--- src/rtl/alu_issue_pkg.sv ---
// Shared types and constants for the ALU issue/writeback sequencer:
// instruction opclasses, FSM states, instruction field positions and the
// pro_unit ALU opcode encoding.
package alu_issue_pkg;

    typedef enum logic [1:0] {
        OPC_ALU   = 2'b00,
        OPC_LOADI = 2'b01,
        OPC_RSV2  = 2'b10,
        OPC_RSV3  = 2'b11
    } opclass_e;

    typedef enum logic [2:0] {
        ST_IDLE = 3'd0,
        ST_READ = 3'd1,
        ST_EXEC = 3'd2,
        ST_WB   = 3'd3,
        ST_RESP = 3'd4
    } state_e;

    localparam int OPC_HI    = 31;
    localparam int OPC_LO    = 30;
    localparam int ALUOP_HI  = 29;
    localparam int ALUOP_LO  = 26;
    localparam int RD_HI     = 25;
    localparam int RD_LO     = 21;
    localparam int RS1_HI    = 20;
    localparam int RS1_LO    = 16;
    localparam int RS2_HI    = 15;
    localparam int RS2_LO    = 11;
    localparam int WBEN_BIT  = 10;
    localparam int IMM_HI    = 15;
    localparam int IMM_LO    = 0;

    // pro_unit ALU opcodes
    localparam logic [3:0] ALU_ADD = 4'd0;
    localparam logic [3:0] ALU_SUB = 4'd1;
    localparam logic [3:0] ALU_AND = 4'd2;
    localparam logic [3:0] ALU_OR  = 4'd3;
    localparam logic [3:0] ALU_XOR = 4'd4;
    localparam logic [3:0] ALU_SLL = 4'd5;
    localparam logic [3:0] ALU_SRL = 4'd6;
    localparam logic [3:0] ALU_MUL = 4'd7;

    function automatic opclass_e get_opclass(input logic [31:0] instr);
        return opclass_e'(instr[OPC_HI:OPC_LO]);
    endfunction

endpackage

--- src/rtl/alu_issue_ctrl_if.sv ---
// Bundle of the instruction stream, response stream and pro_unit
// register-file/ALU connections of the issue sequencer.
// slave: the sequencer side; master: the environment side.
interface alu_issue_ctrl_if;
    logic        in_valid;
    logic        in_ready;
    logic [31:0] in_instr;
    logic [3:0]  alu_op;
    logic [4:0]  readreg1;
    logic [4:0]  readreg2;
    logic [4:0]  writereg;
    logic        wr_op;
    logic [31:0] data_in;
    logic [63:0] alu_out;
    logic        res_valid;
    logic        res_ready;
    logic [63:0] res_data;
    logic        res_err;

    modport slave (
        input  in_valid, in_instr, alu_out, res_ready,
        output in_ready, alu_op, readreg1, readreg2, writereg, wr_op,
               data_in, res_valid, res_data, res_err
    );

    modport master (
        output in_valid, in_instr, alu_out, res_ready,
        input  in_ready, alu_op, readreg1, readreg2, writereg, wr_op,
               data_in, res_valid, res_data, res_err
    );
endinterface

--- src/rtl/issue_fifo.sv ---
// Synchronous instruction FIFO. DEPTH must be a power of two (>= 2) so the
// pointers wrap naturally. full is driven from occupancy only, so a pop in
// the same cycle does not make room for a push.
module issue_fifo #(
    parameter int DEPTH = 4,
    parameter int WIDTH = 32
) (
    input  logic             clk,
    input  logic             clr_n,
    input  logic             push,
    input  logic             pop,
    input  logic [WIDTH-1:0] wdata,
    output logic [WIDTH-1:0] rdata,
    output logic             full,
    output logic             empty
);
    localparam int AW = $clog2(DEPTH);
    localparam int CW = AW + 1;

    logic [WIDTH-1:0] mem_q [DEPTH];
    logic [WIDTH-1:0] mem_d [DEPTH];
    logic [AW-1:0]    wr_ptr_q, wr_ptr_d;
    logic [AW-1:0]    rd_ptr_q, rd_ptr_d;
    logic [CW-1:0]    count_q, count_d;
    logic             push_ok, pop_ok;

    assign full    = (count_q == CW'(DEPTH));
    assign empty   = (count_q == '0);
    assign push_ok = push && !full;
    assign pop_ok  = pop && !empty;
    assign rdata   = mem_q[rd_ptr_q];

    // next pointers, occupancy and storage write
    always_comb begin
        mem_d    = mem_q;
        wr_ptr_d = wr_ptr_q;
        rd_ptr_d = rd_ptr_q;
        count_d  = count_q;
        if (push_ok) begin
            mem_d[wr_ptr_q] = wdata;
            wr_ptr_d        = wr_ptr_q + AW'(1);
        end
        if (pop_ok) begin
            rd_ptr_d = rd_ptr_q + AW'(1);
        end
        case ({push_ok, pop_ok})
            2'b10:   count_d = count_q + CW'(1);
            2'b01:   count_d = count_q - CW'(1);
            default: count_d = count_q;
        endcase
    end

    // FIFO state registers
    always_ff @(posedge clk or negedge clr_n) begin
        if (!clr_n) begin
            for (int i = 0; i < DEPTH; i++) begin
                mem_q[i] <= '0;
            end
            wr_ptr_q <= '0;
            rd_ptr_q <= '0;
            count_q  <= '0;
        end else begin
            mem_q    <= mem_d;
            wr_ptr_q <= wr_ptr_d;
            rd_ptr_q <= rd_ptr_d;
            count_q  <= count_d;
        end
    end
endmodule

--- src/rtl/alu_issue_ctrl.sv ---
// Instruction issue and writeback sequencer in front of pro_unit.
// Optional feature macro: ISSUE_PERF_CNT_EN adds the retired_cnt output
// (count of response handshakes, wrapping).
//
// state   | meaning
// --------+-----------------------------------------------------------
// IDLE    | no instruction in flight, waiting for the FIFO to fill
// READ    | read addresses / alu_op presented to the register file
// EXEC    | ALU evaluating; result captured on the exit edge
// WB      | register-file write (wr_op) for ALU+wb_en and LOADI
// RESP    | res_valid held until the consumer takes the result
module alu_issue_ctrl
    import alu_issue_pkg::*;
#(
    parameter int FIFO_DEPTH = 4
) (
    input  logic             clk,
    input  logic             clr_n,
    alu_issue_ctrl_if.slave  bus
`ifdef ISSUE_PERF_CNT_EN
   ,output logic [31:0]      retired_cnt
`endif
);
    logic        fifo_push, fifo_pop, fifo_full, fifo_empty;
    logic [31:0] fifo_rdata;

    state_e      state_q, state_d;
    logic [31:0] instr_q, instr_d;
    logic [4:0]  writereg_q, writereg_d;
    logic [31:0] data_in_q, data_in_d;
    logic        wr_op_q, wr_op_d;
    logic [63:0] res_data_q, res_data_d;
    logic        res_err_q, res_err_d;
    logic        resp_hs;
    opclass_e    opc;
    logic [15:0] imm;

    assign fifo_push = bus.in_valid && !fifo_full;
    assign resp_hs   = (state_q == ST_RESP) && bus.res_ready;
    assign opc       = get_opclass(instr_q);
    assign imm       = instr_q[IMM_HI:IMM_LO];

    issue_fifo #(
        .DEPTH (FIFO_DEPTH),
        .WIDTH (32)
    ) u_fifo (
        .clk   (clk),
        .clr_n (clr_n),
        .push  (fifo_push),
        .pop   (fifo_pop),
        .wdata (bus.in_instr),
        .rdata (fifo_rdata),
        .full  (fifo_full),
        .empty (fifo_empty)
    );

    // Next-state, FIFO pop, result capture and writeback setup
    always_comb begin
        state_d    = state_q;
        instr_d    = instr_q;
        writereg_d = writereg_q;
        data_in_d  = data_in_q;
        wr_op_d    = 1'b0;
        res_data_d = res_data_q;
        res_err_d  = res_err_q;
        fifo_pop   = 1'b0;
        unique case (state_q)
            ST_IDLE: begin
                if (!fifo_empty) begin
                    fifo_pop = 1'b1;
                    instr_d  = fifo_rdata;
                    state_d  = ST_READ;
                end
            end
            ST_READ: state_d = ST_EXEC;
            ST_EXEC: begin
                state_d = ST_WB;
                unique case (opc)
                    OPC_ALU: begin
                        res_data_d = bus.alu_out;
                        res_err_d  = 1'b0;
                        if (instr_q[WBEN_BIT]) begin
                            wr_op_d    = 1'b1;
                            writereg_d = instr_q[RD_HI:RD_LO];
                            data_in_d  = bus.alu_out[31:0];
                        end
                    end
                    OPC_LOADI: begin
                        res_data_d = {48'b0, imm};
                        res_err_d  = 1'b0;
                        wr_op_d    = 1'b1;
                        writereg_d = instr_q[RD_HI:RD_LO];
                        data_in_d  = {16'b0, imm};
                    end
                    default: begin
                        res_data_d = '0;
                        res_err_d  = 1'b1;
                    end
                endcase
            end
            ST_WB: state_d = ST_RESP;
            ST_RESP: begin
                if (bus.res_ready) begin
                    if (!fifo_empty) begin
                        fifo_pop = 1'b1;
                        instr_d  = fifo_rdata;
                        state_d  = ST_READ;
                    end else begin
                        state_d = ST_IDLE;
                    end
                end
            end
            default: state_d = ST_IDLE;
        endcase
    end

    // Sequencer state registers
    always_ff @(posedge clk or negedge clr_n) begin
        if (!clr_n) begin
            state_q    <= ST_IDLE;
            instr_q    <= '0;
            writereg_q <= '0;
            data_in_q  <= '0;
            wr_op_q    <= 1'b0;
            res_data_q <= '0;
            res_err_q  <= 1'b0;
        end else begin
            state_q    <= state_d;
            instr_q    <= instr_d;
            writereg_q <= writereg_d;
            data_in_q  <= data_in_d;
            wr_op_q    <= wr_op_d;
            res_data_q <= res_data_d;
            res_err_q  <= res_err_d;
        end
    end

    assign bus.in_ready  = !fifo_full;
    assign bus.alu_op    = instr_q[ALUOP_HI:ALUOP_LO];
    assign bus.readreg1  = instr_q[RS1_HI:RS1_LO];
    assign bus.readreg2  = instr_q[RS2_HI:RS2_LO];
    assign bus.writereg  = writereg_q;
    assign bus.wr_op     = wr_op_q;
    assign bus.data_in   = data_in_q;
    assign bus.res_valid = (state_q == ST_RESP);
    assign bus.res_data  = res_data_q;
    assign bus.res_err   = res_err_q;

`ifdef ISSUE_PERF_CNT_EN
    logic [31:0] retired_cnt_q, retired_cnt_d;

    // Count every accepted response, error results included
    always_comb begin
        retired_cnt_d = retired_cnt_q;
        if (resp_hs) begin
            retired_cnt_d = retired_cnt_q + 32'd1;
        end
    end

    // Retired-instruction counter register
    always_ff @(posedge clk or negedge clr_n) begin
        if (!clr_n) begin
            retired_cnt_q <= '0;
        end else begin
            retired_cnt_q <= retired_cnt_d;
        end
    end

    assign retired_cnt = retired_cnt_q;
`endif
endmodule

--- src/flat_wrapper.sv ---
// flat-port wrapper written by rule: the top's interface ports become plain ports
module alu_issue_ctrl_flat import alu_issue_pkg::*;
#(
    parameter int FIFO_DEPTH = 4
)
  (clk, clr_n, bus_in_valid, bus_in_instr, bus_alu_out, bus_res_ready, bus_in_ready, bus_alu_op, bus_readreg1, bus_readreg2, bus_writereg, bus_wr_op, bus_data_in, bus_res_valid, bus_res_data, bus_res_err);
  alu_issue_ctrl_if bus_i ();
  input  logic clk;
  input  logic clr_n;
  input wire logic [$bits(bus_i.in_valid)-1:0] bus_in_valid;
  input wire logic [$bits(bus_i.in_instr)-1:0] bus_in_instr;
  input wire logic [$bits(bus_i.alu_out)-1:0] bus_alu_out;
  input wire logic [$bits(bus_i.res_ready)-1:0] bus_res_ready;
  output wire logic [$bits(bus_i.in_ready)-1:0] bus_in_ready;
  output wire logic [$bits(bus_i.alu_op)-1:0] bus_alu_op;
  output wire logic [$bits(bus_i.readreg1)-1:0] bus_readreg1;
  output wire logic [$bits(bus_i.readreg2)-1:0] bus_readreg2;
  output wire logic [$bits(bus_i.writereg)-1:0] bus_writereg;
  output wire logic [$bits(bus_i.wr_op)-1:0] bus_wr_op;
  output wire logic [$bits(bus_i.data_in)-1:0] bus_data_in;
  output wire logic [$bits(bus_i.res_valid)-1:0] bus_res_valid;
  output wire logic [$bits(bus_i.res_data)-1:0] bus_res_data;
  output wire logic [$bits(bus_i.res_err)-1:0] bus_res_err;
  assign bus_i.in_valid = bus_in_valid;
  assign bus_i.in_instr = bus_in_instr;
  assign bus_i.alu_out = bus_alu_out;
  assign bus_i.res_ready = bus_res_ready;
  assign bus_in_ready = bus_i.in_ready;
  assign bus_alu_op = bus_i.alu_op;
  assign bus_readreg1 = bus_i.readreg1;
  assign bus_readreg2 = bus_i.readreg2;
  assign bus_writereg = bus_i.writereg;
  assign bus_wr_op = bus_i.wr_op;
  assign bus_data_in = bus_i.data_in;
  assign bus_res_valid = bus_i.res_valid;
  assign bus_res_data = bus_i.res_data;
  assign bus_res_err = bus_i.res_err;
  alu_issue_ctrl #(.FIFO_DEPTH(FIFO_DEPTH)) u_core (.clk(clk), .clr_n(clr_n), .bus(bus_i));
endmodule
--- config.mk ---
export PLATFORM = asap7
export DESIGN_NAME = alu_issue_ctrl_flat
export DESIGN_NICKNAME = d
export VERILOG_FILES = /design/src/rtl/alu_issue_pkg.sv /design/src/rtl/alu_issue_ctrl_if.sv /design/src/rtl/issue_fifo.sv /design/src/rtl/alu_issue_ctrl.sv /design/src/flat_wrapper.sv
export SDC_FILE = /design/constraint.sdc
export NUM_CORES = 1
export LEC_CHECK = 0
export ABC_AREA = 1
export BUFFER_PORTS_ARGS = -buffer_cell BUFx2_ASAP7_75t_R
export CAP_MARGIN = 20
export CORE_MARGIN = 0.5
export CORE_UTILIZATION = 58
export CORNER = BC
export DETAILED_ROUTE_END_ITERATION = 7
export GPL_ROUTABILITY_DRIVEN = 0
export PLACE_DENSITY = 0.79
export RECOVER_POWER = 100
export SYNTH_ARGS = -nofsm -noshare
export SYNTH_HDL_FRONTEND = slang
export SYNTH_SLANG_ARGS = --single-unit
--- constraint.sdc ---
# times in ps, capacitances in fF
create_clock -name clk -period 315 [get_ports clk]
set_clock_uncertainty 20 [all_clocks]
set_input_delay 15.75 -clock clk [delete_from_list [all_inputs] [get_ports clk]]
set_output_delay 15.75 -clock clk [all_outputs]
set_load 5 [all_outputs]
==> impl_metrics.toml, run 1 <==
[placed_design]
dp_cells = 1884
dp_hpwl_mm = 2.67
portBuffers = 218
pre_cts_slack_ps = 40.5

[synth]
yosysMostFrequentCell = "AO21x1"
ys_seq_area_share_pct = 53.4
synthAdderAreaFrac_pct = 0
ys_ff_latch = 273
syn_inst = 1333
synthXorXnorAreaFrac_pct = 0.496
synth_largest_area_cell = "DFFASRHQNx1"
synth_cell_types = 27
syn_area_per_cell_um2 = 0.146
async_flop_share_pct = 100
synthTopCellsByCount = "282 x AO21x1, 273 x DFFASRHQNx1, 199 x INVx1"
yosys.area.top_type_share_pct = 53.4
synthSimpleGateAreaFrac_pct = 11.9
synth_flop_cell = "DFFASRHQNx1"
synth_comb_area_leader = "compound AO/OA/AOI/OAI gates"
yosysWarnings = 1
synth_area_um2 = 194
synth.area.top_cells = "DFFASRHQNx1 53%, AO21x1 13%, OAI21x1 6.0%"
synth_compound_area_share_pct = 25.4

[drt]
firstDrtPassIters = 4
drcViolationCount = 0
drt-total-wl_mm = 5.77
wire_per_inst_um = 2.22
antenna_left = 0
via_count = 18000
viasPerCell = 6.89
first_iter_violations = 421

[cells_and_area]
layout.cells.non_filler = 2606
diodes = 0
fill_cells = 1171
nNetsFinal = 2547
syn_to_final_growth_pct = 42.6
utilization_pct = 84.0
drive_above_1_share_pct = 44.9

[worst_setup_path]
critPathRequiredTime_ps = 356
path_class = "flop to flop"
r2r_cells = 6
cp_max_fo = 33
worstPathArrival_ps = 344
start_kind = "flop"
endpoint_kind = "flop"
r2r-start = "u_core.instr_q[30]"
reg2reg_to = "u_core.bus.res_data[0]"
regToRegSetupSlack_ps = 12

[clock_network]
cts.sinks = 273
cts_max_level = 1
clk_pin_slew_ps = 12
cts_buffers = 31
clockBufferDepth = 3
cts_tree = "done"
root_buffer = "BUFx4"
clk_latency_ps = 79
postCtsSetupRepairBufs = 0
ctsResizeCount = 0

[timing]
period_share_pct = 96.3
worst_slew_pin_slew_ps = 246
final-setup-viol-count = 0
slew_headroom_pct = 23.3
fmax_ghz = 3.30
rsz0062_at_grt = "no"
slew_violations = 0
fin_tns_setup_ps = 0
fin_crit_ps = 303
hold_viol_final = 0
worst_slack_ps = 11.6

[global_routing]
grt_pass1_vias = 14400
grt_max_degree = 78
grt_pass1_wl_mm = 7.19
grt_overflow = 0
grt_use_total_pct = 14.8

[flow_run]
cap_violations = 0

[outcome]
outcome = "finished clean"

[power_and_ir_drop]
irDropWorstVdd_mv = 12.2
p_per_area_nw_per_um2 = 29000
p_leak_uw = 0.130

[floorplan]
core-area_um2 = 329
die_x_um = 19.3
start_util_pct = 58.9
fp.dieH_um = 19.3
die_area_um2 = 372
rows = 67
ios = 219

[hold_path]
hold_path_class = "primary input to asynchronous set/reset pin"
cells by family after synthesis:
logic type,Yosys count
AO/OA/AOI/OAI,500
buffers and inverters,303
flip-flops,273
AND/OR/NAND/NOR,250
XOR/XNOR,6
other,1
per-stage QoR:
| step | total power, uW | hold WS, ps | area [um^2] |
|---|---|---|---|
| floorplan | 5730 | -21.2 | 206 |
| global placement | 6230 | 13.8 | 221 |
| detailed placement | 6270 | 11.8 | 221 |
| CTS | 7650 | -61.8 | 258 |
| global route | 8190 | 0.0563 | 277 |
| finish | 8010 | 2.02 | 277 |
placed cells by master, fill, tap and decap left out:
cell type,synthesis,routed
AO21x2,28,28
NAND3x1,2,2
DFFASRHQNx1,273,273
NAND2x2,12,5
AOI21x1,3,3
NOR2x1,76,77
BUFx6f,6,7
OA21x2,69,69
NOR3x1,1,1
AND2x2,27,27
OR2x2,1,1
TIEHIx1,1,273
BUFx4,0,4
CKINVDCx5p33,0,1
AOI211x1,1,1
OAI21x1,100,100
XOR2x2,6,6
BUFx3,10,9
BUFx2,83,906
INVx2,2,2
BUFx8,0,39
NOR2x2,2,1
AO21x1,282,282
INVx3,1,1
INVx6,0,1
AND3x1,64,64
AOI22x1,17,17
NAND2x1,63,70
AND2x4,2,2
INVx1,199,200
area by class of cell:
| class | count | area [um^2] | area share, % |
|---|---|---|---|
| flip-flops and latches | 273 | 103 | 37.4 |
| multi-input cells | 756 | 72.8 | 26.3 |
| repair buffers | 910 | 67.0 | 24.2 |
| tie cells | 273 | 11.9 | 4.32 |
| inverters | 202 | 8.86 | 3.21 |
| clock buffers | 55 | 8.08 | 2.92 |
| well taps | 134 | 3.91 | 1.41 |
| clock inverters | 3 | 0.510 | 0.185 |
repair_timing:
action,CTS,global route
endpoints found under the hold margin,526,120
hold buffers,389,275
endpoints found under the setup margin,0,0
metal layers:
metal	global-route usage, %	routed length (um)	part of all wire (%)
M4	4.08	1060	18
M2	35.4	1600	28
M7	0	6	0.10
M6	0	7	0.12
M3	31.0	2940	51
M5	2.40	163	2.8
state kept, by name (all words and copies together), names as in the netlist:
| signal | flops |
|---|---|
| u_core.bus.data_in | 32 |
| u_core.bus.res_data | 64 |
| u_core.bus.res_err | 1 |
| u_core.bus.wr_op | 1 |
| u_core.bus.writereg | 5 |
| u_core.instr_q | 32 |
| u_core.state_q | 3 |
| u_core.u_fifo.count_q | 3 |
| u_core.u_fifo.mem_q | 128 |
| u_core.u_fifo.rd_ptr_q | 2 |
| u_core.u_fifo.wr_ptr_q | 2 |
power breakdown:
| part | total (uW) | internal, uW | switching (uW) |
|---|---|---|---|
| clock network | 1120 | 642 | 480 |
| logic | 4340 | 1950 | 2390 |
| registers | 2540 | 2150 | 393 |
| total | 8010 | 4740 | 3270 |
worst max-delay path, stage by stage (launching register included):
cell         delay (ps)
DFFASRHQNx1          52
AND2x2               53
INVx1                64
OA21x2               34
BUFx2                16
AOI22x1              12
BUFx2                19
worst max path at each step:
stage | startpoint | end | slack (ps) | cells past startpoint
finish | u_core.instr_q[30] | u_core.bus.res_data[0] | 12 | 6
floorplan | u_core.u_fifo.count_q[1] | u_core.u_fifo.mem_q[41] | 84 | 8
global placement | u_core.u_fifo.count_q[0] | u_core.u_fifo.mem_q[123] | 44 | 7
detailed placement | u_core.u_fifo.count_q[0] | u_core.u_fifo.mem_q[124] | 40 | 7
CTS | u_core.u_fifo.count_q[0] | u_core.u_fifo.mem_q[120] | 35 | 8
global route | u_core.instr_q[30] | u_core.bus.res_data[0] | 13 | 6
(Power assumes the default switching activity.)
==> run 2, diff against run 1 <==
==> constraint.sdc (replaced) <==
# times in ps, capacitances in fF
create_clock -name clk -period 343 [get_ports clk]
set_clock_uncertainty 20 [all_clocks]
set_input_delay 17.15 -clock clk [delete_from_list [all_inputs] [get_ports clk]]
set_output_delay 17.15 -clock clk [all_outputs]
set_load 5 [all_outputs]
==> impl_metrics.toml, run 2 (synthesis results as in run 1) <==
[flow_run]
cap_violations = 0

[clock_network]
cts_tree = "done"
clockBufferDepth = 3
cts.sinks = 273
cts_buffers = 31
root_buffer = "BUFx4"
clk_pin_slew_ps = 13
clk_latency_ps = 77
cts_max_level = 1

[worst_setup_path]
cp_top_family = "simple AND/OR/NAND/NOR gates"
critPathMaxStageDelay_ps = 51
crit_start = "u_core.u_fifo.count_q[0]"
cp_max_fo = 23
endpoint_kind = "flop"
crit_buf_inv = 3
r2r-start = "u_core.u_fifo.count_q[0]"
start_kind = "flop"
worstPathArrival_ps = 355
path_class = "flop to flop"
cp_cell_sequence = "NAND2x1 > OAI21x1 > BUFx2 > INVx1 > AND2x2 > NAND2x1 > BUFx6f > OAI21x1"
critPathRequiredTime_ps = 382
crit_slowest_cell = "DFFASRHQNx1"

[drt]
drcViolationCount = 0
first_iter_violations = 411
wire_per_inst_um = 2.14
firstDrtPassIters = 4
via_count = 17400
drt-total-wl_mm = 5.49
viasPerCell = 6.79
antenna_left = 0

[timing]
worst_slew_pin_slew_ps = 234
fin_hold_ws_ps = 2.91
period_share_pct = 92.1
rsz0062_at_grt = "no"
slew_headroom_pct = 26.8
fin_crit_ps = 316
fmax_ghz = 3.17
worst_slack_ps = 27.1
hold_viol_final = 0
fin_tns_setup_ps = 0
slew_violations = 0
final-setup-viol-count = 0

[floorplan]
die_area_um2 = 372
fp.dieH_um = 19.3
die_x_um = 19.3
start_util_pct = 58.9
rows = 67
core-area_um2 = 329
ios = 219

[placed_design]
dp_hpwl_mm = 2.64
portBuffers = 218
pre_cts_slack_ps = 72.7

[cells_and_area]
diodes = 0
most-common-layout-cells = "868 x BUFx2, 282 x AO21x1, 273 x DFFASRHQNx1, 273 x TIEHIx1, 200 x INVx1"
nNetsFinal = 2510
utilization_pct = 83.5
layout_commonest_cell = "BUFx2"
largest_reg_flops = 128
largest-register = "u_core.u_fifo.mem_q"
syn_to_final_growth_pct = 41.7
drive_above_1_share_pct = 44.1

[outcome]
outcome = "finished clean"

[power_and_ir_drop]
p_total_uw = 7430
switching_power_uw = 2970
intPower_uw = 4460
p_per_area_nw_per_um2 = 27000
p_leak_uw = 0.129
comb_power_share_pct = 53.2
clockPowerShare_pct = 15.5
pwr-share-seq_pct = 31.4
irDropWorstVdd_mv = 9.62
p_sw_share_pct = 40.0

[hold_path]
hold_path_class = "primary input to flop"
worstHoldStart = "bus_alu_out[42]"

[global_routing]
grt_max_degree = 67
grt_pass1_vias = 14500
grt_use_total_pct = 14.9
grt_pass1_wl_mm = 7.23
grt_overflow = 0
[run 2: layout make-up]
cell class | instances | area (um^2)
Sequential cell | 273 | 103
Multi-Input combinational cell | 756 | 72.9
Timing Repair Buffer | 873 | 64.0
Fill cell | 1215 | 54.4
Tie cell | 273 | 11.9
Clock buffer | 55 | 9.26
Inverter | 202 | 8.86
Tap cell | 134 | 3.91
Clock inverter | 3 | 0.496
[run 2: worst paths after layout]
kind	end	slack [ps]	cells past startpoint
worst min register to register	u_core.instr_q[19]	18	1
worst max-delay path	u_core.u_fifo.mem_q[115]	27	8
worst min-delay path	u_core.bus.res_data[42]	3	8
worst max register to register	u_core.u_fifo.mem_q[115]	27	8
max in group asynchronous	u_core.bus.res_data[45]	113	8
min in group asynchronous	u_core.u_fifo.mem_q[29]	20	7
[run 2: power by group through the flow]
stage	Sequential [uW]	Clock, uW	Combinational, uW
6_report	2330	1150	3950
5_1_grt	2350	1190	4070
4_1_cts	2310	1140	3690
3_5_place_dp	2330	0	3420
3_3_place_gp	2320	0	3390
2_1_floorplan	2290	0	2970
[run 2: worst min-delay path: stages]
cell and delay [ps]:
BUFx2 10, BUFx2 12, BUFx2 12, BUFx2 12, AND3x1 11, BUFx2 12, AO21x1 13, BUFx2 13
[run 2: metrics by stage]
step	instance area, um^2	std cells
3_5_place_dp	221	1886
3_3_place_gp	221	1886
5_1_grt	275	2569
2_1_floorplan	206	1605
4_1_cts	259	2334
6_report	275	2569
[run 2: layer usage]
layer	wire, um	up-vias	global-route usage, %
M1	-	6184	-
M2	1550	9104	34.7
M3	2780	1942	31.9
M4	1000	198	4.23
M5	159	4	2.03
M6	0	0	0
M7	0	-	0
[run 2: repair_timing]
action                     4_1_cts  5_1_grt
hold buffers                   390      235
hold endpoints to repair       521      121
setup buffers                    0        0
setup endpoints to repair        0        0
gates resized for setup          0        0
==> run 3, diff against run 2 <==
--- a/config.mk
+++ b/config.mk
@@ -9,12 +9,14 @@
 export BUFFER_PORTS_ARGS = -buffer_cell BUFx2_ASAP7_75t_R
 export CAP_MARGIN = 20
 export CORE_MARGIN = 0.5
-export CORE_UTILIZATION = 58
+export CORE_UTILIZATION = 59
 export CORNER = BC
 export DETAILED_ROUTE_END_ITERATION = 7
 export GPL_ROUTABILITY_DRIVEN = 0
-export PLACE_DENSITY = 0.79
+export PLACE_DENSITY = 0.8
 export RECOVER_POWER = 100
 export SYNTH_ARGS = -nofsm -noshare
 export SYNTH_HDL_FRONTEND = slang
+export SYNTH_HIERARCHICAL = 1
+export SYNTH_MINIMUM_KEEP_SIZE = 0
 export SYNTH_SLANG_ARGS = --single-unit
==> impl_metrics.toml, run 3 <==
[outcome]
outcome = "finished clean"

[synth]
ys_ff_latch = 273
synth_area_um2 = 214
ys_seq_area_share_pct = 48.4
yosysWarnings = 34
synth_cell_types = 23
async_flop_share_pct = 100
synth.area.top_cells = "DFFASRHQNx1 48%, OAI21x1 13%, AO21x1 11%"
yosys.area.top_type_share_pct = 48.4
synth_flop_cell = "DFFASRHQNx1"
yosysMostFrequentCell = "DFFASRHQNx1"
synthAdderAreaFrac_pct = 0
synthXorXnorAreaFrac_pct = 0.450
syn_area_per_cell_um2 = 0.142
synth_largest_area_cell = "DFFASRHQNx1"
synthSimpleGateAreaFrac_pct = 17.1
synth_comb_area_leader = "compound AO/OA/AOI/OAI gates"
syn_inst = 1507
synthTopCellsByCount = "273 x DFFASRHQNx1, 258 x AO21x1, 241 x OAI21x1"
synth_compound_area_share_pct = 24.9

[timing]
rsz0062_at_grt = "no"
slew_headroom_pct = 27.2
fin_tns_setup_ps = 0
period_share_pct = 94.9
hold_viol_final = 0
final-setup-viol-count = 0
fmax_ghz = 3.07
fin_crit_ps = 325
worst_slew_pin_slew_ps = 233
slew_violations = 0

[flow_run]
cap_violations = 0

[cells_and_area]
largest_reg_flops = 128
drive_above_1_share_pct = 38.6
most-common-layout-cells = "934 x BUFx2, 273 x DFFASRHQNx1, 273 x TIEHIx1, 258 x AO21x1, 241 x OAI21x1"
layout_commonest_cell = "BUFx2"
largest-register = "u_core/u_fifo/mem_q"
layout.cells.non_filler = 2795
syn_to_final_growth_pct = 38.6
diodes = 0
nNetsFinal = 2736

[clock_network]
postCtsSetupRepairBufs = 0
cts_max_level = 1
cts_buffers = 31
cts_tree = "done"
clk_latency_ps = 78
cts.sinks = 273
root_buffer = "BUFx4"
clk_pin_slew_ps = 14
ctsResizeCount = 0
clockBufferDepth = 3

[hold_path]
hold-path-endpoint = "u_core/u_fifo/count_q[1]"
worstHoldStart = "bus_in_valid"
hold_path_class = "primary input to flop"
hold_depth = 9

[global_routing]
grt_pass1_wl_mm = 7.67
grt.m3_usage_pct = 30.2
grt_use_total_pct = 14.3
m2_usage_pct = 33.9
grt.busiest_layer = "M2"
grt_overflow = 0
grt_pass1_vias = 15400
grt_max_degree = 65
gr-usage-m4_pct = 3.33

[power_and_ir_drop]
p_leak_uw = 0.138
p_per_area_nw_per_um2 = 27700
irDropWorstVdd_mv = 11.2

[floorplan]
fp.dieH_um = 20.0
start_util_pct = 59.7
die_area_um2 = 401
ios = 219
core-area_um2 = 358
die_x_um = 20.0
rows = 70

[worst_setup_path]
crit_buf_inv = 3
critPathRequiredTime_ps = 385
cp_top_family = "buffers and inverters"
cp_cell_sequence = "AND2x2 > BUFx2 > NAND2x1 > BUFx2 > OAI21x1 > BUFx2"
cp_max_fo = 32
r2r-start = "u_core/instr_q[31]"
endpoint_kind = "flop"
critPathMaxStageDelay_ps = 79
worstPathArrival_ps = 367
start_kind = "flop"
r2r_cells = 6
path_class = "flop to flop"
regToRegSetupSlack_ps = 18
crit_top_cell = "BUFx2"
reg2reg_to = "u_core/bus.res_data[35]"
crit_slowest_cell = "DFFASRHQNx1"

[placed_design]
dp_cells = 2054
portBuffers = 218
dp_hpwl_mm = 2.79

[drt]
viasPerCell = 6.68
wire_per_inst_um = 2.04
first_iter_violations = 327
firstDrtPassIters = 4
antenna_left = 0
via_count = 18700
drt-total-wl_mm = 5.71
drcViolationCount = 0
## run 3: changes by cell type in the layout (fill, tap and decap cells not counted), moves of 28 or more
cell     previous run  this run
NAND2x1            67       218
OAI21x1           100       241
BUFx2             868       934
OA21x2             69         3
AND3x1             64        16
NAND3x1             2        32
AO21x2             28         0
## run 3: cell type report
class	count	area, um^2
clock buffers	50	7.57
inverters	200	8.82
multi-input cells	912	90.8
flip-flops and latches	273	103
fillers	1457	62.0
tie cells	273	11.9
repair buffers	945	69.4
well taps	140	4.08
clock inverters	2	0.146
## run 3: cells by family after synthesis
kind of cell / Yosys count
simple gates: 384
flops: 273
buf+inv: 320
compound gates: 522
other cells: 2
xor+xnor: 6
## run 3: repair_timing
| action | in CTS | in global routing |
|---|---|---|
| hold buffers | 424 | 265 |
| endpoints found under the setup margin | 0 | 0 |
| endpoints found under the hold margin | 538 | 135 |
## run 3: report_power, final
group	switching [uW]	internal [uW]	total, uW
Combinational	2890	1910	4790
Clock	428	555	982
Sequential	359	2060	2420
Total	3670	4520	8190
## run 3: how the worst max path moves through the flow
stage	start	end	slack [ps]	cells past startpoint
global placement	u_core/u_fifo/count_q[2]	u_core/u_fifo/count_q[0]	74	7
floorplan	u_core/u_fifo/count_q[2]	u_core/u_fifo/count_q[0]	65	8
detailed placement	u_core/u_fifo/count_q[2]	u_core/u_fifo/count_q[0]	70	7
CTS	u_core/u_fifo/count_q[0]	u_core/u_fifo/mem_q[28]	57	11
global route	u_core/instr_q[31]	u_core/bus.res_data[35]	21	6
finish	u_core/instr_q[31]	u_core/bus.res_data[35]	18	6
## run 3: worst reg2reg max path, stage by stage (launching register included)
cell and delay [ps]:
DFFASRHQNx1 79, AND2x2 51, BUFx2 78, NAND2x1 32
BUFx2 20, OAI21x1 10, BUFx2 20
## run 3: per-stage QoR
stage / area, um^2 / utilization (%) / total power (uW) / hold WS, ps / setup WS, ps
6_report: 296 / 82.7 / 8190 / 2.72 / 17.7
5_1_grt: 296 / 82.7 / 8410 / 0.329 / 21.0
3_3_place_gp: 239 / 66.7 / 6520 / 14.1 / 73.6
4_1_cts: 278 / 77.5 / 7890 / -65.7 / 56.7
3_5_place_dp: 239 / 66.7 / 6580 / 14.7 / 69.5
2_1_floorplan: 226 / - / 6040 / -19.8 / 65.4
## run 3: metal layers
layer  part of all wire [%]  vias to the layer above  wire length (um)
M1                        -                     6773                 -
M7                        0                        -                 0
M4                       14                      186               820
M2                       30                     9903              1710
M6                        0                        0                 0
M5                      2.9                        2               163
M3                       53                     1806              3010
